Note: the PDK is modified. The flow below ran on IHP SG13G2 with a modified .lib file, in which the cells' delays, pin capacitances and power were randomly rescaled. The results are therefore not those of the original IHP SG13G2. The other PDK files (.lef, .gds, wire RC) are unchanged.

**config.mk**
```make
export PLATFORM = ihp-sg13g2
export DESIGN_NAME = card_shoe_arbiter
export DESIGN_NICKNAME = d
export VERILOG_FILES = /design/src/rtl/blackjack_pkg.sv /design/src/rtl/rr_arbiter4.sv /design/src/rtl/card_shoe_arbiter.sv
export SDC_FILE = /design/constraint.sdc
export NUM_CORES = 1
export LEC_CHECK = 0
export BUFFER_PORTS_ARGS = -buffer_cell sg13g2_buf_1
export CAP_MARGIN = 20
export CORE_MARGIN = 22
export CORE_UTILIZATION = 55
export CTS_BUF_LIST = sg13g2_buf_8 sg13g2_buf_16
export DETAILED_ROUTE_END_ITERATION = 7
export LIB_FILES = /design/modified/sg13g2_stdcell_typ_1p20V_25C.lib
export PLACE_DENSITY = 0.78
export SKIP_LAST_GASP = 1
export SLEW_MARGIN = 0
export SYNTH_ARGS = -nofsm -noshare
export SYNTH_HDL_FRONTEND = slang
export SYNTH_HIERARCHICAL = 1
export SYNTH_SLANG_ARGS = --single-unit
export TNS_END_PERCENT = 20
```
**constraint.sdc**
```tcl
create_clock -name clock -period 2.6 [get_ports clock]
set_clock_uncertainty 0.05 [all_clocks]
set_input_delay 0.26 -clock clock [delete_from_list [all_inputs] [get_ports clock]]
set_output_delay 0.26 -clock clock [all_outputs]
set_load 0.05 [all_outputs]
```
**src/rtl/blackjack_pkg.sv**
```systemverilog
// blackjack_pkg: shoe state encoding, full-deck count table and sizing constants
package blackjack_pkg;
  typedef enum logic [1:0] {IDLE, REFILL, EMPTY} shoe_state_e;
  localparam int DECK_SIZE = 52;
  localparam int NUM_SEATS = 4;
  // Listed from index 15 down: five unused values, sixteen ten-valued cards, nine ranks of four, unused 0
  localparam logic [15:0][4:0] FULL_DECK = {{5{5'd0}}, 5'd16, {9{5'd4}}, 5'd0};
  function automatic logic [1:0] onehot_idx(input logic [3:0] oh);
    return {oh[3] | oh[2], oh[3] | oh[1]};
  endfunction
endpackage

```
**src/rtl/rr_arbiter4.sv**
```systemverilog
// rr_arbiter4: combinational 4-way round-robin pick, searching from i_ptr upward
module rr_arbiter4 (
  input  logic [3:0] i_req,
  input  logic [1:0] i_ptr,
  output logic [3:0] o_gnt,
  output logic       o_any
);
  logic [7:0] w_dbl, w_back;
  logic [3:0] w_rot, w_first;
  always_comb begin
    w_dbl = {i_req, i_req} >> i_ptr;
    w_rot = w_dbl[3:0];
    w_first = w_rot & (~w_rot + 4'd1);
    w_back = {w_first, w_first} << i_ptr;
    o_gnt = w_back[7:4];
    o_any = |i_req;
  end
endmodule

```
**src/rtl/card_shoe_arbiter.sv**
```systemverilog
// card_shoe_arbiter: deals cards from a 52-card shoe to four seats round-robin,
// with a 16-cycle refill on shuffle
module card_shoe_arbiter
  import blackjack_pkg::*;
(
  input  logic                 clock,
  input  logic                 reset_n,
  input  logic [NUM_SEATS-1:0] req,
  input  logic [3:0]           pick,
  input  logic                 shuffle,
  output logic [NUM_SEATS-1:0] gnt,
  output logic [3:0]           card,
  output logic [5:0]           remaining,
  output logic                 empty,
  output logic                 busy,
  output logic                 stall
);
  shoe_state_e r_state, w_next;
  logic [15:0][4:0] r_cnt;
  logic [5:0] r_rem;
  logic [1:0] r_ptr;
  logic [3:0] r_idx, r_gnt, r_card, w_win;
  logic r_stall, w_any, w_valid, w_grant, w_stall;

  rr_arbiter4 u_arb (.i_req(req), .i_ptr(r_ptr), .o_gnt(w_win), .o_any(w_any));

  always_comb begin
    w_next = r_state;
    w_valid = r_cnt[pick] != 5'd0;
    w_grant = 1'b0;
    w_stall = 1'b0;
    case (r_state)
      IDLE: begin
        if (shuffle) w_next = REFILL;
        else if (r_rem == 6'd0) w_next = EMPTY;
        else if (w_any) begin
          w_grant = w_valid;
          w_stall = !w_valid;
          if (w_valid && r_rem == 6'd1) w_next = EMPTY;
        end
      end
      REFILL: if (r_idx == 4'd15) w_next = IDLE;
      EMPTY: if (shuffle) w_next = REFILL;
      default: w_next = IDLE;
    endcase
  end

  always_ff @(posedge clock or negedge reset_n)
    if (!reset_n) r_state <= IDLE;
    else r_state <= w_next;

  always_ff @(posedge clock or negedge reset_n) begin
    if (!reset_n) begin
      r_cnt <= FULL_DECK;
      r_rem <= 6'(DECK_SIZE);
      r_ptr <= 2'd0;
      r_idx <= 4'd0;
      r_gnt <= 4'd0;
      r_card <= 4'd0;
      r_stall <= 1'b0;
    end else begin
      r_gnt <= w_grant ? w_win : 4'd0;
      r_card <= w_grant ? pick : 4'd0;
      r_stall <= w_stall;
      if (w_grant) begin
        r_cnt[pick] <= r_cnt[pick] - 5'd1;
        r_rem <= r_rem - 6'd1;
        r_ptr <= onehot_idx(w_win) + 2'd1;
      end
      if (r_state != REFILL && w_next == REFILL) r_rem <= 6'd0;
      // r_idx wraps back to 0 on the last refill cycle, ready for the next shuffle
      if (r_state == REFILL) begin
        r_cnt[r_idx] <= FULL_DECK[r_idx];
        r_idx <= r_idx + 4'd1;
        if (r_idx == 4'd15) r_rem <= 6'(DECK_SIZE);
      end
    end
  end

  assign gnt = r_gnt;
  assign card = r_card;
  assign stall = r_stall;
  assign remaining = r_rem;
  assign empty = r_rem == 6'd0;
  assign busy = r_state == REFILL;
endmodule

```
**ihp-sg13g2_excerpts/config.mk**
```make
# Excerpt of ihp-sg13g2/config.mk
# A value set with ?= is a default, which the design's own settings replace.
export DONT_USE_CELLS += \
sg13g2_lgcp_1 \
sg13g2_sighold \
sg13g2_slgcp_1 \
sg13g2_dfrbp_2
export IO_PLACER_V ?= Metal2
export IO_PLACER_H ?= Metal3
export CORE_MARGIN ?= 17.5
export PLACE_DENSITY ?= 0.65
export MIN_ROUTING_LAYER    ?= Metal2
export MAX_ROUTING_LAYER    ?= Metal5
```
**ihp-sg13g2_excerpts/tech.lef**
```lef
# Excerpt of ihp-sg13g2/lef/sg13g2_tech.lef
LAYER Metal2
  TYPE ROUTING ;
  DIRECTION VERTICAL ;
  PITCH 0.48 ;
  WIDTH 0.20 ;
END Metal2
LAYER Metal3
  TYPE ROUTING ;
  DIRECTION HORIZONTAL ;
  PITCH 0.42 ;
  WIDTH 0.20 ;
END Metal3
LAYER Metal4
  TYPE ROUTING ;
  DIRECTION VERTICAL ;
  PITCH 0.48 ;
  WIDTH 0.20 ;
END Metal4
LAYER Metal5
  TYPE ROUTING ;
  DIRECTION HORIZONTAL ;
  PITCH 0.42 ;
  WIDTH 0.20 ;
END Metal5
# Excerpt of ihp-sg13g2/lef/sg13g2_stdcell.lef
SITE CoreSite
  CLASS CORE ;
  SIZE 0.48 BY 3.78 ;
END CoreSite
```
**ihp-sg13g2_excerpts/setRC.tcl**
```tcl
# Excerpt of ihp-sg13g2/setRC.tcl
# Resistance in kohm and capacitance in pF, per um of wire. Final timing uses extracted values instead.
set_layer_rc -layer Metal2 -resistance 2.53519E-03 -capacitance 1.69121E-04
set_layer_rc -layer Metal3 -resistance 1.54329E-03 -capacitance 1.82832E-04
set_layer_rc -layer Metal4 -resistance 6.31424E-04 -capacitance 1.66454E-04
set_layer_rc -layer Metal5 -resistance 6.84051E-04 -capacitance 8.57431E-05
set_wire_rc -signal -resistance 2.07259E-03 -capacitance 1.73072E-04
set_wire_rc -clock -resistance 2.48603E-03 -capacitance 1.44812E-04
```
**ihp-sg13g2_excerpts/modified/cells.lib**
```liberty
/* modified .lib (not the original values) */
/* An excerpt, not the whole library; the values are the modified ones that the flow read. It holds,
   for a selection of cell families, the type with the most instances after synthesis of run 1. It
   also covers part of the worst setup path after synthesis of run 1. Some of that path's arcs have
   their delay table, with only the index points near the path's slews and loads. Of an arc's
   conditions, only those that set its delay on the path are kept. Further tables are examples, with
   their first few index points only. Other cells, attributes and tables are omitted. */
/* /design/modified/sg13g2_stdcell_typ_1p20V_25C.lib (modified) */
library (sg13g2_stdcell_typ_1p20V_25C) {
  delay_model : table_lookup;
  capacitive_load_unit (1,pf);
  leakage_power_unit : "1pW";
  time_unit : "1ns";
  voltage_unit : "1V";
  input_threshold_pct_fall : 50;
  input_threshold_pct_rise : 50;
  nom_voltage : 1.2;
  output_threshold_pct_fall : 50;
  output_threshold_pct_rise : 50;
  slew_lower_threshold_pct_fall : 20;
  slew_lower_threshold_pct_rise : 20;
  slew_upper_threshold_pct_fall : 80;
  slew_upper_threshold_pct_rise : 80;
  power_lut_template (POWER_7x7ds1) {
    variable_1 : input_transition_time;
    variable_2 : total_output_net_capacitance;
  }
  lu_table_template (TIMING_DELAY_7x7ds1) {
    variable_1 : input_net_transition;
    variable_2 : total_output_net_capacitance;
  }
  power_lut_template (passive_POWER_7x1ds1) {
    variable_1 : input_transition_time;
  }
  cell (sg13g2_a221oi_1) {
    area : 14.5152;
    cell_leakage_power : 135.756;
    pin (Y) {
      direction : "output";
      function : "!((A1*A2)+(B1*B2)+C1)";
      timing () {
        related_pin : "A1";
        timing_sense : negative_unate;
        timing_type : combinational;
        cell_rise (TIMING_DELAY_7x7ds1) {
          index_1 ("0.0186, 0.0966, 0.174");
          index_2 ("0.001, 0.0234, 0.039");
          values ( \
            "0.192222, 0.55323, 0.800858", \
            "0.243247, 0.60804, 0.856283", \
            "0.27866, 0.649355, 0.898126" \
          );
        }
      }
      internal_power () {
        related_pin : "C1";
        rise_power (POWER_7x7ds1) {
          index_1 ("0.0186, 0.0966");
          index_2 ("0.001, 0.0234, 0.039");
          values ( \
            "0.00212468, 0.00230282, 0.00230341", \
            "0.00204299, 0.00216657, 0.00218629" \
          );
        }
      }
    }
    pin (A1) {
      direction : "input";
      capacitance : 0.00341153;
      rise_capacitance : 0.00338244;
      fall_capacitance : 0.00344063;
    }
    pin (A2) {
      direction : "input";
      capacitance : 0.00345284;
      rise_capacitance : 0.00350837;
      fall_capacitance : 0.00339732;
    }
    pin (B1) {
      direction : "input";
      capacitance : 0.00336321;
      rise_capacitance : 0.00335364;
      fall_capacitance : 0.00337278;
    }
    pin (B2) {
      direction : "input";
      capacitance : 0.00347368;
      rise_capacitance : 0.00354804;
      fall_capacitance : 0.00339933;
    }
    pin (C1) {
      direction : "input";
      capacitance : 0.00328429;
      rise_capacitance : 0.00337338;
      fall_capacitance : 0.00319519;
    }
  }
  cell (sg13g2_and2_1) {
    area : 9.072;
    cell_leakage_power : 97.7031;
    pin (X) {
      direction : "output";
      function : "(A*B)";
      timing () {
        related_pin : "B";
        timing_sense : positive_unate;
        timing_type : combinational;
        cell_fall (TIMING_DELAY_7x7ds1) {
          index_1 ("0.0186, 0.0966");
          index_2 ("0.001, 0.0234");
          values ( \
            "0.071276, 0.136839", \
            "0.112944, 0.17982" \
          );
        }
      }
    }
    pin (A) {
      direction : "input";
      capacitance : 0.00269511;
      rise_capacitance : 0.00269703;
      fall_capacitance : 0.00269318;
    }
    pin (B) {
      direction : "input";
      capacitance : 0.00268829;
      rise_capacitance : 0.00274487;
      fall_capacitance : 0.0026317;
    }
  }
  cell (sg13g2_buf_1) {
    area : 7.2576;
    cell_leakage_power : 76.1187;
    pin (X) {
      direction : "output";
      function : "A";
    }
    pin (A) {
      direction : "input";
      capacitance : 0.00230866;
      rise_capacitance : 0.00233858;
      fall_capacitance : 0.00227873;
    }
  }
  cell (sg13g2_buf_2) {
    area : 9.072;
    pin (X) {
      direction : "output";
      function : "A";
      timing () {
        related_pin : "A";
        timing_sense : positive_unate;
        timing_type : combinational;
        cell_fall (TIMING_DELAY_7x7ds1) {
          index_1 ("0.0186, 0.0966, 0.174");
          index_2 ("0.001, 0.0468, 0.078, 0.1296");
          values ( \
            "0.108665, 0.218171, 0.280717, 0.383029", \
            "0.173245, 0.285065, 0.347762, 0.450012", \
            "0.215704, 0.330914, 0.393884, 0.496116" \
          );
        }
      }
    }
    pin (A) {
      direction : "input";
      capacitance : 0.00267165;
      rise_capacitance : 0.00271626;
      fall_capacitance : 0.00262703;
    }
  }
  cell (sg13g2_dfrbpq_1) {
    area : 48.9888;
    cell_leakage_power : 398.202;
    pin (Q) {
      direction : "output";
      function : "IQ";
      timing () {
        related_pin : "CLK";
        timing_sense : non_unate;
        timing_type : rising_edge;
        cell_fall (TIMING_DELAY_7x7ds1) {
          index_1 ("0.0186, 0.0966, 0.174");
          index_2 ("0.001, 0.0234");
          values ( \
            "0.172799, 0.234212", \
            "0.214921, 0.276475", \
            "0.243238, 0.30476" \
          );
        }
      }
    }
    pin (CLK) {
      direction : "input";
      capacitance : 0.00390525;
      rise_capacitance : 0.00418678;
      fall_capacitance : 0.00357679;
      internal_power () {
        rise_power (passive_POWER_7x1ds1) {
          index_1 ("0.0186, 0.0966");
          values ( \
            "0.00596527, 0.00575667" \
          );
        }
      }
    }
    pin (D) {
      direction : "input";
      capacitance : 0.00200166;
      rise_capacitance : 0.00198744;
      fall_capacitance : 0.00201591;
    }
    pin (RESET_B) {
      direction : "input";
      capacitance : 0.00717219;
      rise_capacitance : 0.00718619;
      fall_capacitance : 0.00716052;
    }
    ff (IQ,IQN) {
      clear : "RESET_B'";
      clocked_on : "CLK";
      next_state : "D";
    }
  }
  cell (sg13g2_inv_1) {
    area : 5.4432;
    cell_leakage_power : 64.8933;
    pin (Y) {
      direction : "output";
      function : "!(A)";
      timing () {
        related_pin : "A";
        timing_sense : negative_unate;
        timing_type : combinational;
        cell_rise (TIMING_DELAY_7x7ds1) {
          index_1 ("0.0186, 0.0966");
          index_2 ("0.039, 0.0648");
          values ( \
            "0.225521, 0.351146", \
            "0.303322, 0.429354" \
          );
        }
      }
    }
    pin (A) {
      direction : "input";
      capacitance : 0.00395708;
      rise_capacitance : 0.0040285;
      fall_capacitance : 0.00388568;
    }
  }
  cell (sg13g2_mux2_1) {
    area : 18.144;
    pin (X) {
      direction : "output";
      function : "(!S*A0)+(S*A1)";
      timing () {
        related_pin : "S";
        timing_sense : negative_unate;
        timing_type : combinational;
        when : "(A0 * !A1)";
        cell_fall (TIMING_DELAY_7x7ds1) {
          index_1 ("0.0186, 0.0966");
          index_2 ("0.001, 0.0234");
          values ( \
            "0.149696, 0.221059", \
            "0.185751, 0.257037" \
          );
        }
      }
    }
    pin (A0) {
      direction : "input";
      capacitance : 0.00316983;
      rise_capacitance : 0.00321823;
      fall_capacitance : 0.00312141;
    }
    pin (A1) {
      direction : "input";
      capacitance : 0.00328846;
      rise_capacitance : 0.00333667;
      fall_capacitance : 0.00324024;
    }
    pin (S) {
      direction : "input";
      capacitance : 0.00575735;
      rise_capacitance : 0.00581011;
      fall_capacitance : 0.00570459;
    }
  }
  cell (sg13g2_mux4_1) {
    area : 38.1024;
    cell_leakage_power : 613.767;
    pin (X) {
      direction : "output";
      function : "(A0*(!S0*!S1))+(A1*(S0*!S1))+(A2*(!S0*S1))+(A3*(S0*S1))";
      internal_power () {
        related_pin : "S1";
        rise_power (POWER_7x7ds1) {
          index_1 ("0.0186, 0.0966, 0.174");
          index_2 ("0.001, 0.0234, 0.039");
          values ( \
            "0.00416442, 0.00433198, 0.00435757", \
            "0.00432873, 0.00453167, 0.004545", \
            "0.00448102, 0.00463452, 0.00467484" \
          );
        }
      }
    }
    pin (A0) {
      direction : "input";
      capacitance : 0.00317194;
      rise_capacitance : 0.0032215;
      fall_capacitance : 0.00312237;
    }
    pin (A1) {
      direction : "input";
      capacitance : 0.0031461;
      rise_capacitance : 0.00319263;
      fall_capacitance : 0.00309959;
    }
    pin (A2) {
      direction : "input";
      capacitance : 0.0031704;
      rise_capacitance : 0.00321799;
      fall_capacitance : 0.0031228;
    }
    pin (A3) {
      direction : "input";
      capacitance : 0.0032408;
      rise_capacitance : 0.00328706;
      fall_capacitance : 0.00319453;
    }
    pin (S0) {
      direction : "input";
      capacitance : 0.00940361;
      rise_capacitance : 0.011207;
      fall_capacitance : 0.00760027;
    }
    pin (S1) {
      direction : "input";
      capacitance : 0.00572058;
      rise_capacitance : 0.00578356;
      fall_capacitance : 0.00565759;
    }
  }
  cell (sg13g2_nand2b_1) {
    area : 9.072;
    cell_leakage_power : 95.1773;
    pin (Y) {
      direction : "output";
      function : "!(!A_N*B)";
      timing () {
        related_pin : "A_N";
        timing_sense : positive_unate;
        timing_type : combinational;
        cell_rise (TIMING_DELAY_7x7ds1) {
          index_1 ("0.0186, 0.0966");
          index_2 ("0.001, 0.0234, 0.039");
          values ( \
            "0.0708423, 0.159886, 0.219074", \
            "0.1162, 0.20602, 0.265462" \
          );
        }
      }
    }
    pin (A_N) {
      direction : "input";
      capacitance : 0.00244398;
      rise_capacitance : 0.00247659;
      fall_capacitance : 0.00241136;
    }
    pin (B) {
      direction : "input";
      capacitance : 0.00329765;
      rise_capacitance : 0.00342664;
      fall_capacitance : 0.00316867;
    }
  }
  cell (sg13g2_nor2_1) {
    area : 7.2576;
    cell_leakage_power : 95.362;
    pin (Y) {
      direction : "output";
      function : "!(A+B)";
    }
    pin (A) {
      direction : "input";
      capacitance : 0.00294946;
      rise_capacitance : 0.00292181;
      fall_capacitance : 0.0029771;
    }
    pin (B) {
      direction : "input";
      capacitance : 0.00283149;
      rise_capacitance : 0.00290299;
      fall_capacitance : 0.00275998;
    }
  }
  cell (sg13g2_nor3_1) {
    area : 9.072;
    pin (Y) {
      direction : "output";
      function : "!(A+B+C)";
      timing () {
        related_pin : "C";
        timing_sense : negative_unate;
        timing_type : combinational;
        cell_fall (TIMING_DELAY_7x7ds1) {
          index_1 ("0.174, 0.3294, 0.6408, 1.263");
          index_2 ("0.001, 0.0234, 0.039");
          values ( \
            "0.0765572, 0.196847, 0.251319", \
            "0.0962538, 0.262272, 0.332643", \
            "0.12048, 0.35733, 0.453532", \
            "0.145644, 0.485705, 0.625121" \
          );
        }
      }
    }
    pin (A) {
      direction : "input";
      capacitance : 0.00292065;
      rise_capacitance : 0.00288103;
      fall_capacitance : 0.00296027;
    }
    pin (B) {
      direction : "input";
      capacitance : 0.00293159;
      rise_capacitance : 0.00292227;
      fall_capacitance : 0.00294092;
    }
    pin (C) {
      direction : "input";
      capacitance : 0.0028118;
      rise_capacitance : 0.00288689;
      fall_capacitance : 0.0027367;
    }
  }
  cell (sg13g2_o21ai_1) {
    area : 9.072;
    cell_leakage_power : 89.9144;
    pin (Y) {
      direction : "output";
      function : "!((A1+A2)*B1)";
      timing () {
        related_pin : "A1";
        timing_sense : negative_unate;
        timing_type : combinational;
        cell_rise (TIMING_DELAY_7x7ds1) {
          index_1 ("0.0186, 0.0966, 0.174");
          index_2 ("0.001, 0.0234, 0.039");
          values ( \
            "0.115636, 0.386875, 0.572602", \
            "0.164953, 0.442935, 0.629153", \
            "0.197019, 0.490913, 0.677812" \
          );
        }
      }
    }
    pin (A1) {
      direction : "input";
      capacitance : 0.00323669;
      rise_capacitance : 0.00332561;
      fall_capacitance : 0.00314776;
    }
    pin (A2) {
      direction : "input";
      capacitance : 0.00320698;
      rise_capacitance : 0.00338644;
      fall_capacitance : 0.00302751;
    }
    pin (B1) {
      direction : "input";
      capacitance : 0.00308124;
      rise_capacitance : 0.00316764;
      fall_capacitance : 0.00299485;
    }
  }
  cell (sg13g2_or4_1) {
    area : 14.5152;
    cell_leakage_power : 153.895;
    pin (X) {
      direction : "output";
      function : "(A+B+C+D)";
      timing () {
        related_pin : "C";
        timing_sense : positive_unate;
        timing_type : combinational;
        cell_fall (TIMING_DELAY_7x7ds1) {
          index_1 ("0.174, 0.3294");
          index_2 ("0.001, 0.0234");
          values ( \
            "0.217496, 0.30739", \
            "0.252173, 0.345108" \
          );
        }
      }
    }
    pin (A) {
      direction : "input";
      capacitance : 0.00331245;
      rise_capacitance : 0.00332931;
      fall_capacitance : 0.00329559;
    }
    pin (B) {
      direction : "input";
      capacitance : 0.00319635;
      rise_capacitance : 0.00324128;
      fall_capacitance : 0.00315144;
    }
    pin (C) {
      direction : "input";
      capacitance : 0.00315442;
      rise_capacitance : 0.00321967;
      fall_capacitance : 0.00308918;
    }
    pin (D) {
      direction : "input";
      capacitance : 0.00304933;
      rise_capacitance : 0.00318281;
      fall_capacitance : 0.00291585;
    }
  }
  cell (sg13g2_xnor2_1) {
    area : 14.5152;
    cell_leakage_power : 206.453;
    pin (Y) {
      direction : "output";
      function : "!(A^B)";
      timing () {
        related_pin : "A";
        timing_sense : non_unate;
        timing_type : combinational;
        cell_rise (TIMING_DELAY_7x7ds1) {
          index_1 ("0.0186, 0.0966");
          index_2 ("0.001, 0.0234");
          values ( \
            "0.0805062, 0.275894", \
            "0.121268, 0.323503" \
          );
        }
      }
    }
    pin (A) {
      direction : "input";
      capacitance : 0.00517205;
      rise_capacitance : 0.00520258;
      fall_capacitance : 0.00514151;
    }
    pin (B) {
      direction : "input";
      capacitance : 0.00468125;
      rise_capacitance : 0.00470084;
      fall_capacitance : 0.00466165;
    }
  }
}
```
(results with the modified .lib)
* After elaboration in Yosys (flattened, before gate mapping)
Memory sizes are Yosys's and may differ from the RTL's. Index checks and enable logic that the tools add are counted.
Word-level totals: bits in registers 103, latch bits 0, memory bits (writable) 0, bits in read-only memories 80, input bits 11, output and inout port bits 17, logic and storage cells 86, memories kept 1
Memories:
- (no name shown) | words 16, width 5, read ports 1, clocked after Yosys merged registers in 0, write ports 0, RTL line card_shoe_arbiter.sv:73 | r_cnt[r_idx] <= FULL_DECK[r_idx];
Cells by class: add/subtract/negate cells 5, multiply operators 0, divide/modulo/power cells 0, magnitude comparators 4, equal/unequal tests 6, shifts and indexed selects 2, multiplexer cells 32, bitwise logic cells 4, reduce and logical (&&, ||, !) cells 9
Operators by type and width (number):
- bitwise mux 80 bit | 2
- two-way mux 80 bit | 2
- demux 5 bit (select 4 bit) | 2
- two-way mux 6 bit | 4
- binary-select mux 5 bit (select 4 bit) | 1
- two-way mux 5 bit | 4
- two-way mux 2 bit | 6
- less-than comparator 4 x 5 -> 1 bit, second input constant | 2
- adder 4 x 1 -> 4 bit, second input constant | 2
- greater-or-equal comparator 4 x 1 -> 1 bit, second input constant | 2
- two-way mux 1 bit | 8
- two-way mux 4 bit | 2
- left shift 8 x 2 -> 8 bit | 1
- right shift 8 x 2 -> 4 bit | 1
- equality test 6 x 1 -> 1 bit, second input constant | 1
- logical NOT 6 bit | 1
- case mux 2 bit (3 select lines) | 1
- subtractor 6 x 1 -> 6 bit, second input constant | 1
- nonzero test 5 bit | 1
- subtractor 5 x 1 -> 5 bit, second input constant | 1
- bitwise AND 4 bit | 1
- equality test 2 x 1 -> 1 bit, second input constant | 2
- equality test 4 bit, second input constant | 1
- logical AND 1 bit | 4
- other kinds (8) | 9

* Depth between registers and ports, before layout
Gate-level depths: netlist of run 1.
depth after elaboration 14, gate-level depth with buffers 13

* Hierarchy
The synthesis of run 1 kept the hierarchy.
Modules (own cells, without submodules):
- card_shoe_arbiter | times used 1, cells each 502, area an instance 9982.4 µm²
- rr_arbiter4 | times used 1, cells each 23, area an instance 199.6 µm²

* Least setup slack after synthesis of run 1
Ideal clock, no wire load.
path type register to register, start point reg r_rem[2], in the netlist remaining[2], end point reg r_cnt[41] (netlist name), setup time 133 ps, data arrival time 2513 ps, setup slack -96 ps, stages on the path, launching flop included 11, buffers on the path 3, period minus slack after synthesis 2696 ps, path through dfrbpq_1 -> inv_1 -> nor3_1 -> and3_1 -> or4_1 -> buf_2 -> buf_2 -> nor4_1 -> buf_4 -> mux2_1 -> and2_1
On the way: cells in the longest elaborated chain, start to end 7
Ends and longest elaborated chain:
- start: declaration | RTL line card_shoe_arbiter.sv:20 | logic [5:0] r_rem;
- start signal: assignment | RTL line card_shoe_arbiter.sv:55 | r_rem <= 6'(DECK_SIZE);
- start signal: assignment | RTL line card_shoe_arbiter.sv:67 | r_rem <= r_rem - 6'd1;
- start signal: assignment | RTL line card_shoe_arbiter.sv:75 | if (r_idx == 4'd15) r_rem <= 6'(DECK_SIZE);
- logical NOT 6 bit (*)
- via empty | RTL line card_shoe_arbiter.sv:14 | output logic empty,
- two-way mux 1 bit (*) | RTL line card_shoe_arbiter.sv:35 | else if (r_rem == 6'd0) w_next = EMPTY;
- two-way mux 1 bit (*) | RTL line card_shoe_arbiter.sv:34 | if (shuffle) w_next = REFILL;
- two-way mux 1 bit (*) | RTL line card_shoe_arbiter.sv:32 | case (r_state)
- two-way mux 80 bit (*) | RTL line card_shoe_arbiter.sv:65 | if (w_grant) begin
- bitwise mux 80 bit | RTL line card_shoe_arbiter.sv:73
- two-way mux 80 bit (*) | RTL line card_shoe_arbiter.sv:72 | if (r_state == REFILL) begin
- end signal: indexed assignment | RTL line card_shoe_arbiter.sv:66 | r_cnt[pick] <= r_cnt[pick] - 5'd1;
- end signal: indexed assignment | RTL line card_shoe_arbiter.sv:73
- end: declaration | RTL line card_shoe_arbiter.sv:19 | logic [15:0][4:0] r_cnt;
Mark *: on every way through the listed nets, which the timed path passes. The rest lies on a longest branch. A chain may end at the register's enable or synchronous reset.

* Worst setup path in the final report of run 1
start point reg r_cnt[2] (netlist name), end point reg r_cnt[44] (netlist name)
On the way: cells in the longest elaborated chain, start to end 10, elaborated cells between the ends (all ways) 12
Ends and longest elaborated chain:
- binary-select mux 5 bit (select 4 bit) (*) | RTL line card_shoe_arbiter.sv:29, card_shoe_arbiter.sv:66
- two-way mux 5 bit (not written as such) (*) | RTL line card_shoe_arbiter.sv:29, card_shoe_arbiter.sv:66
- nonzero test 5 bit | RTL line card_shoe_arbiter.sv:29 | w_valid = r_cnt[pick] != 5'd0;
- two-way mux 1 bit | RTL line card_shoe_arbiter.sv:36 | else if (w_any) begin
- two-way mux 1 bit | RTL line card_shoe_arbiter.sv:35
- two-way mux 1 bit | RTL line card_shoe_arbiter.sv:34
- two-way mux 1 bit | RTL line card_shoe_arbiter.sv:32
- two-way mux 80 bit (*) | RTL line card_shoe_arbiter.sv:65
- bitwise mux 80 bit | RTL line card_shoe_arbiter.sv:73
- two-way mux 80 bit (*) | RTL line card_shoe_arbiter.sv:72
Mark *: on every way between the ends. The rest lies on a longest branch, timed or not. The select of a mux whose other input is x is not followed.

* Cells and area after synthesis of run 1, for the excerpt's cell types
Instances and area:
- dfrbpq_1 | number 103, area 5045.8 µm²
- nor2_1 | number 70, area 508.0 µm²
- a221oi_1 | number 44, area 638.7 µm²
- nand2b_1 | number 32, area 290.3 µm²
- mux4_1 | number 21, area 800.2 µm²
- nor3_1 | number 19, area 172.4 µm²
- and2_1 | number 18, area 163.3 µm²
- inv_1 | number 16, area 87.1 µm²
- buf_1 | number 15, area 108.9 µm²
- xnor2_1 | number 12, area 174.2 µm²
- o21ai_1 | number 10, area 90.7 µm²
- mux2_1 | number 6, area 108.9 µm²
- buf_2 | number 6, area 54.4 µm²
- or4_1 | number 2, area 29.0 µm²
- other types (22) | number 151, area 1910.1 µm²
- total | number 525, area 10182.0 µm²

* Cell delays on the worst setup path before layout of run 1
Ideal clock, no wire load.
Launch: path type register to register, clock arrival at the launching flip-flop 0.0000 ns
Arc by arc:
- dfrbpq_1 | timing arc CLK->Q, edges rise->fall, slew at the input 0.0000 ns, load capacitance 0.0090 pF, cell delay 0.1848 ns
- inv_1 | timing arc A->Y, edges fall->rise, slew at the input 0.0420 ns, load capacitance 0.0587 pF, cell delay 0.3448 ns
- nor3_1 | timing arc C->Y, edges rise->fall, slew at the input 0.4279 ns, load capacitance 0.0089 pF, cell delay 0.1704 ns
- and3_1 | timing arc B->X, edges fall->fall, slew at the input 0.1347 ns, load capacitance 0.0560 pF, cell delay 0.2868 ns
- or4_1 | timing arc C->X, edges fall->fall, slew at the input 0.2071 ns, load capacitance 0.0026 pF, cell delay 0.2314 ns
- buf_2 | timing arc A->X, edges fall->fall, slew at the input 0.0441 ns, load capacitance 0.0331 pF, cell delay 0.2071 ns
- buf_2 | timing arc A->X, edges fall->fall, slew at the input 0.1115 ns, load capacitance 0.0470 pF, cell delay 0.2944 ns
- nor4_1 | timing arc C->Y, edges fall->rise, slew at the input 0.1482 ns, load capacitance 0.0039 pF, cell delay 0.2160 ns
- buf_4 | timing arc A->X, edges rise->rise, slew at the input 0.1789 ns, load capacitance 0.0310 pF, cell delay 0.3012 ns
- mux2_1 | timing arc S->X, edges rise->fall, slew at the input 0.0961 ns, load capacitance 0.0026 pF, cell delay 0.1907 ns
- and2_1 | timing arc B->X, edges fall->fall, slew at the input 0.0397 ns, load capacitance 0.0020 pF, cell delay 0.0855 ns
At the end point: data arrival time 2.5132 ns, data required time 2.4168 ns, setup slack -0.0963 ns

(results with the modified .lib)
==> results of run 1 <==
-- flip-flops by register name, indices dropped and copies added, names as in the netlist --
register / flops
card: 4
gnt: 4
r_cnt: 80
r_idx: 4
r_ptr: 2
r_state: 2
remaining: 6
stall: 1
-- metrics by stage --
stage	total power [µW]	area [µm²]
global route	4933	11770
CTS	4649	11680
detailed placement	3411	10830
finish	4681	11770
floorplan	2850	10190
global placement	3325	10830
-- layout make-up --
cell class              instances  share of cell area, %
clock buffers                  17                  6.365
repair buffers                155                  12.93
inverters                      19                 0.9863
flip-flops and latches        103                  42.97
clock inverters                 9                 0.4161
multi-input cells             356                  36.34
-- where the power goes --
| group | switching (µW) | internal [µW] |
|---|---|---|
| logic | 1170 | 491 |
| clock network | 545 | 667 |
| registers | 252 | 1560 |
-- worst max path at each step --
stage	start	endpoint	slack, ps	depth (start not counted)
2_1_floorplan	pick[1]	r_cnt[23]$_DFF_PN0_	-10	12
6_report	r_cnt[2]$_DFF_PN0_	r_cnt[44]$_DFF_PN0_	20	11
3_5_place_dp	pick[0]	r_cnt[51]$_DFF_PN0_	-750	11
5_1_grt	r_cnt[6]$_DFF_PN0_	r_cnt[8]$_DFF_PN0_	-120	10
3_3_place_gp	pick[0]	r_cnt[51]$_DFF_PN0_	-620	11
4_1_cts	r_cnt[56]$_DFF_PN0_	r_state[1]$_DFF_PN0_	-10	10
-- cell usage in the layout (no fill, tap or decap), types with 7 or more instances in the layout --
cell / instances
nor3_1: 19
buf_8: 22
nand2b_1: 32
nor2_1: 69
buf_2: 30
and2_1: 18
nand2_1: 31
dfrbpq_1: 96
a21oi_1: 18
inv_2: 7
buf_16: 16
mux4_1: 21
a221oi_1: 44
dfrbpq_2: 7
a22oi_1: 12
nor4_1: 8
nor4_2: 11
inv_1: 21
xnor2_1: 12
o21ai_1: 10
nor2b_1: 14
buf_1: 104
-- worst register-to-register path, stage delays in order, from the launching register on --
cell	delay [ps]
dfrbpq_2	230
inv_2	50
mux4_1	220
a22oi_1	240
nand2_2	120
and4_2	200
buf_8	190
nor4_1	290
buf_2	360
buf_1	210
nor2_1	70
a221oi_1	150
-- metal layers --
metal,track usage (%),wire length [µm],vias up
Metal5,0,25,-
Metal4,0.2885,1471,6
Metal3,13.02,8819,231
Metal2,21.79,10260,2212
Metal1,-,-,2251
-- timing repair --
action                     4_1_cts  5_1_grt
cloned                           0        0
setup buffers                    3        6
resized for setup                3       17
setup endpoints to repair       24       78
pin swaps                        1       11
-- kinds of logic after synthesis --
logic type                after synthesis  share of synthesized area (%)
DFF                                   103                          49.56
AOI/OAI and AO/OA                      88                          10.58
and+or+nand+nor                       228                          20.56
xor gates and xnor gates               13                          1.853
muxes                                  27                          8.928
buffers and inverters                  66                          8.518
==> impl_metrics.tcl, run 1 <==
set metrics [dict create \
    nWellTaps 0 \
    yosysMostFrequentCell "dfrbpq_1" \
    cp.required_ps 2950 \
    routed_wl_um 20580 \
    grtUsageTotal_pct 8.509 \
    cp_slowest_cell "buf_2" \
    synth_area_leaders "dfrbpq_1 (50%), mux4_1 (7.9%), a221oi_1 (6.3%)" \
    die_h_um 180.1 \
    overflow 0 \
    period_minus_slack_ps 2576 \
    syn_avg_cell_area_um2 19.40 \
    seq_area_frac_synth_pct 49.56 \
    clkSinkCount 103 \
    fin_util_pct 65.51 \
    clk_pin_slew_ps 70 \
    r2r_end "r_cnt[44]$_DFF_PN0_" \
    post-dp-hpwl_um 15210 \
    critPathMaxStageDelay_ps 360 \
    numPortBuffers 27 \
    netlist_instances 525 \
    n_fill_cell 821 \
    synth_top_area_share_pct 49.56 \
    ys_types 36 \
    synthFlopType "dfrbpq_1" \
    antennaDiodeCount 0 \
    yosys-top-cells-count "dfrbpq_1 (103), nor2_1 (70), a221oi_1 (44)" \
    post-route-drc-count 0 \
    finalWeightedCongestion 0.5030 \
    fmax_ghz 0.3882 \
    h-tree-depth 4 \
    hold_path.class "input port to register" \
    io_pins 28 \
    antenna_found_initial 0 \
    fanout_violations 1 \
    final.setup.tns_ps 0 \
    core_area_um2 17970 \
    final_cells 659 \
    multi_input_area_um2 4278 \
    finalNetCount 663 \
    rsz0062_at_grt "true" \
    grt_pass1_wl_um 32010 \
    route.antenna.remaining_nets 0 \
    tightest_slew_ps 744.5 \
    path_buf_inv 4 \
    crit_type "register to register" \
    report.final.slew_viol_count 0 \
    hold_path_end "stall$_DFF_PN0_" \
    holdBufCountCts 0 \
    pre_cts_ws_ps -750.7 \
    cap_violations 0 \
    rows 35 \
    hold_depth 3 \
    grt_pass1_vias 4656 \
    grt_max_degree 17 \
    path_cells "inv_2 -> mux4_1 -> a22oi_1 -> nand2_2 -> and4_2 -> buf_8 -> nor4_1 -> buf_2 -> buf_1 -> nor2_1 -> a221oi_1" \
    status "finished with violations" \
    dr.pass1.iters 4 \
    ir_worst_vdd_mv 3.790 \
    cp-start-kind "register" \
    p_per_area_nw_per_um2 397.6 \
    clk_path_buf_depth 2 \
    yosysWarnings 4 \
    root_buffer "buf_8" \
    ff_latch_area_um2 5059 \
    cp.arrival_ps 2920 \
    finalHoldViolations 0 \
    viasPerCell 7.132 \
    fin_ws_ps 23.83 \
    slew_headroom_pct 70.31 \
    ff2ff_path_depth 11 \
    dp.cells 624 \
    whs_ps 57.89 \
    area_delta_synth_final_pct 15.63 \
    regToRegSetupSlack_ps 20 \
    cts-buffers-inserted 17 \
    path_max_fanout 8 \
    ys_ff_latch 103 \
    cts_tree "built" \
    synth_fp_nets 536 \
    initial_core_util_pct 56.66 \
    fin_crit_sh_pct 99.08 \
    clk_latency_ps 590 \
    dieArea_um2 32420 \
    syn_area_um2 10180 \
    die_w_um 180.1 \
    rr_startpoint "r_cnt[2]$_DFF_PN0_" \
    worstHoldStart "shuffle" \
    synth_largest_area_cell "dfrbpq_1" \
    setup_viol 0 \
    vias 4700 \
    failed_checks "max-fanout violations" \
    leakagePower_uw 0.6060 \
    cp-end-kind "register" \
    drt_iter0_markers 378 \
    layout-drive-gt1-share_pct 16.54 \
    post_drt_wl_per_cell_um 31.22 \
    cpLargestDelayFamily "buffers and inverters" \
]
No activity file was read; power rests on OpenSTA's default activity.
==> run 2: changes to the inputs <==
- CORE_UTILIZATION: 55 -> 58
- GPL_TIMING_DRIVEN: default -> 0
- PLACE_DENSITY: 0.78 -> 0.79
- clock period: 2.6 -> 2.9 ns (I/O delays scaled with it)
(results with the modified .lib)
==> impl_metrics.tcl, run 2 (synthesis results as in run 1) <==
set metrics [dict create \
    finalHoldViolations 0 \
    cp_slowest_cell "a221oi_1" \
    die_w_um 176.5 \
    routed_wl_um 22540 \
    dr.pass1.iters 4 \
    fin_ws_ps -13.92 \
    rr_startpoint "r_cnt[58]$_DFF_PN0_" \
    period_minus_slack_ps 2914 \
    grtUsageTotal_pct 9.529 \
    path_buf_inv 6 \
    clk_pin_slew_ps 70 \
    vias 4786 \
    cpMostUsedCell "buf_1" \
    hold_depth 3 \
    hold_path_end "stall$_DFF_PN0_" \
    largest_reg_flops 80 \
    worstHoldStart "shuffle" \
    finalNetCount 652 \
    post-route-drc-count 0 \
    finalWeightedCongestion 0.5050 \
    grt_max_degree 17 \
    die_h_um 176.5 \
    cp-start-kind "input port" \
    ir_worst_vdd_mv 3.855 \
    cap_violations 0 \
    pre_cts_ws_ps -1626 \
    fmax_ghz 0.3432 \
    clk_path_buf_depth 2 \
    leakagePower_uw 0.4998 \
    slew_headroom_pct 63.59 \
    viasPerCell 7.386 \
    final_common_cell "dfrbpq_1" \
    final.setup.tns_ps -13.92 \
    setup_viol 1 \
    drt_iter0_markers 340 \
    status "finished with violations" \
    post-dp-hpwl_um 15950 \
    p_per_area_nw_per_um2 362.3 \
    report.final.slew_viol_count 0 \
    post_drt_wl_per_cell_um 34.78 \
    initial_core_util_pct 60.02 \
    cts-buffers-inserted 17 \
    n_fill_cell 724 \
    tightest_slew_ps 913.0 \
    mostFrequentLayoutCells "dfrbpq_1 (103), buf_1 (88), nor2_1 (67), a221oi_1 (44)" \
    area_delta_synth_final_pct 17.02 \
    cp_num_cells 13 \
    clkSinkCount 103 \
    path_max_fanout 8 \
    h-tree-depth 4 \
    cp-end-kind "register" \
    multi_input_area_um2 4307 \
    fin_crit_sh_pct 100.5 \
    nWellTaps 0 \
    crit_type "input port to register" \
    antenna_found_initial 0 \
    route.antenna.remaining_nets 0 \
    cp.required_ps 3210 \
    clk_latency_ps 590 \
    core_area_um2 16960 \
    antennaDiodeCount 0 \
    grt_pass1_vias 4704 \
    overflow 0 \
    critPathMaxStageDelay_ps 420 \
    dieArea_um2 31150 \
    numPortBuffers 23 \
    cp.arrival_ps 3230 \
    grt_pass1_wl_um 33390 \
    ff_latch_area_um2 5046 \
    cts_tree "built" \
    failed_checks "max-fanout violations, negative setup slack" \
    root_buffer "buf_8" \
    io_pins 28 \
    r2r_end "r_cnt[44]$_DFF_PN0_" \
    ff2ff_path_depth 12 \
    path_cells "buf_8 -> buf_1 -> nand2_2 -> nor2_1 -> a21oi_1 -> nand2_2 -> buf_1 -> nand3_1 -> xnor2_1 -> inv_2 -> buf_4 -> buf_1 -> a221oi_1" \
    layout-drive-gt1-share_pct 16.36 \
    hold_path.class "input port to register" \
    largest-register "r_cnt" \
    regToRegSetupSlack_ps 30 \
    rows 34 \
    rsz0062_at_grt "true" \
    fanout_violations 1 \
    cpLargestDelayFamily "buffers and inverters" \
]
run 2: cell count changes in the layout (fill, tap and decap cells not counted), sizes merged:
cell,before,now
dlygate4sd3,0,2
buf,172,159
run 2: how the worst max path moves through the flow:
stage / from / end / slack, ps
6_report: pick[3] / r_cnt[29]$_DFF_PN0_ / -10
5_1_grt: pick[3] / r_cnt[29]$_DFF_PN0_ / -170
4_1_cts: r_cnt[2]$_DFF_PN0_ / r_cnt[11]$_DFF_PN0_ / -80
3_5_place_dp: pick[1] / r_cnt[28]$_DFF_PN0_ / -1630
3_3_place_gp: reset_n / r_ptr[1]$_DFFE_PN0P_ / -3250
2_1_floorplan: remaining[2]$_DFF_PN1_ / r_cnt[41]$_DFF_PN0_ / 200
run 2: repair_timing:
action                                  4_1_cts  5_1_grt
endpoints found under the setup margin       97       68
gates resized for setup                      29       27
pin swaps                                     7       11
setup buffers                                 8        8
hold buffers                                  2        0
hold endpoints to repair                      2        0
run 2: through the flow:
stage | power (µW) | hold slack, ps | cell area [µm²] | cells | utilization [%]
final | 4317 | 104.0 | 11920 | 648 | 70.24
after global routing | 4523 | 70.67 | 11920 | 648 | 70.24
after CTS | 4233 | 64.50 | 11750 | 641 | 69.27
after detailed placement | 3099 | 319.2 | 10780 | 607 | 63.53
after global placement | 2971 | 310.2 | 10350 | 548 | 61.01
after floorplan | 2551 | 294.1 | 10180 | 525 | -
run 2: cell type report:
class	instances	share of cell area [%]
buffer	44	6.045
clock inverter	9	0.4111
multi-input combinational	356	36.15
clock buffer	17	6.289
sequential	103	42.35
inverter	19	0.9289
timing repair buffer	100	7.827
run 2: tightest hold or removal path, delay by kind of cell:
kind / cells / cell delay, ps
buffers and inverters: 1 / 180
and+or+nand+nor: 2 / 240
run 2: report_power, final:
group	internal [µW]	switching, µW
logic	484	1170
clock network	598	489
registers	1390	183
run 2: routing by layer:
layer	routed length, µm	vias up	track usage [%]
Metal1	-	2232	-
Metal4	1444	6	0.4818
Metal2	11280	2328	24.22
Metal5	34	-	0
Metal3	9773	220	14.61
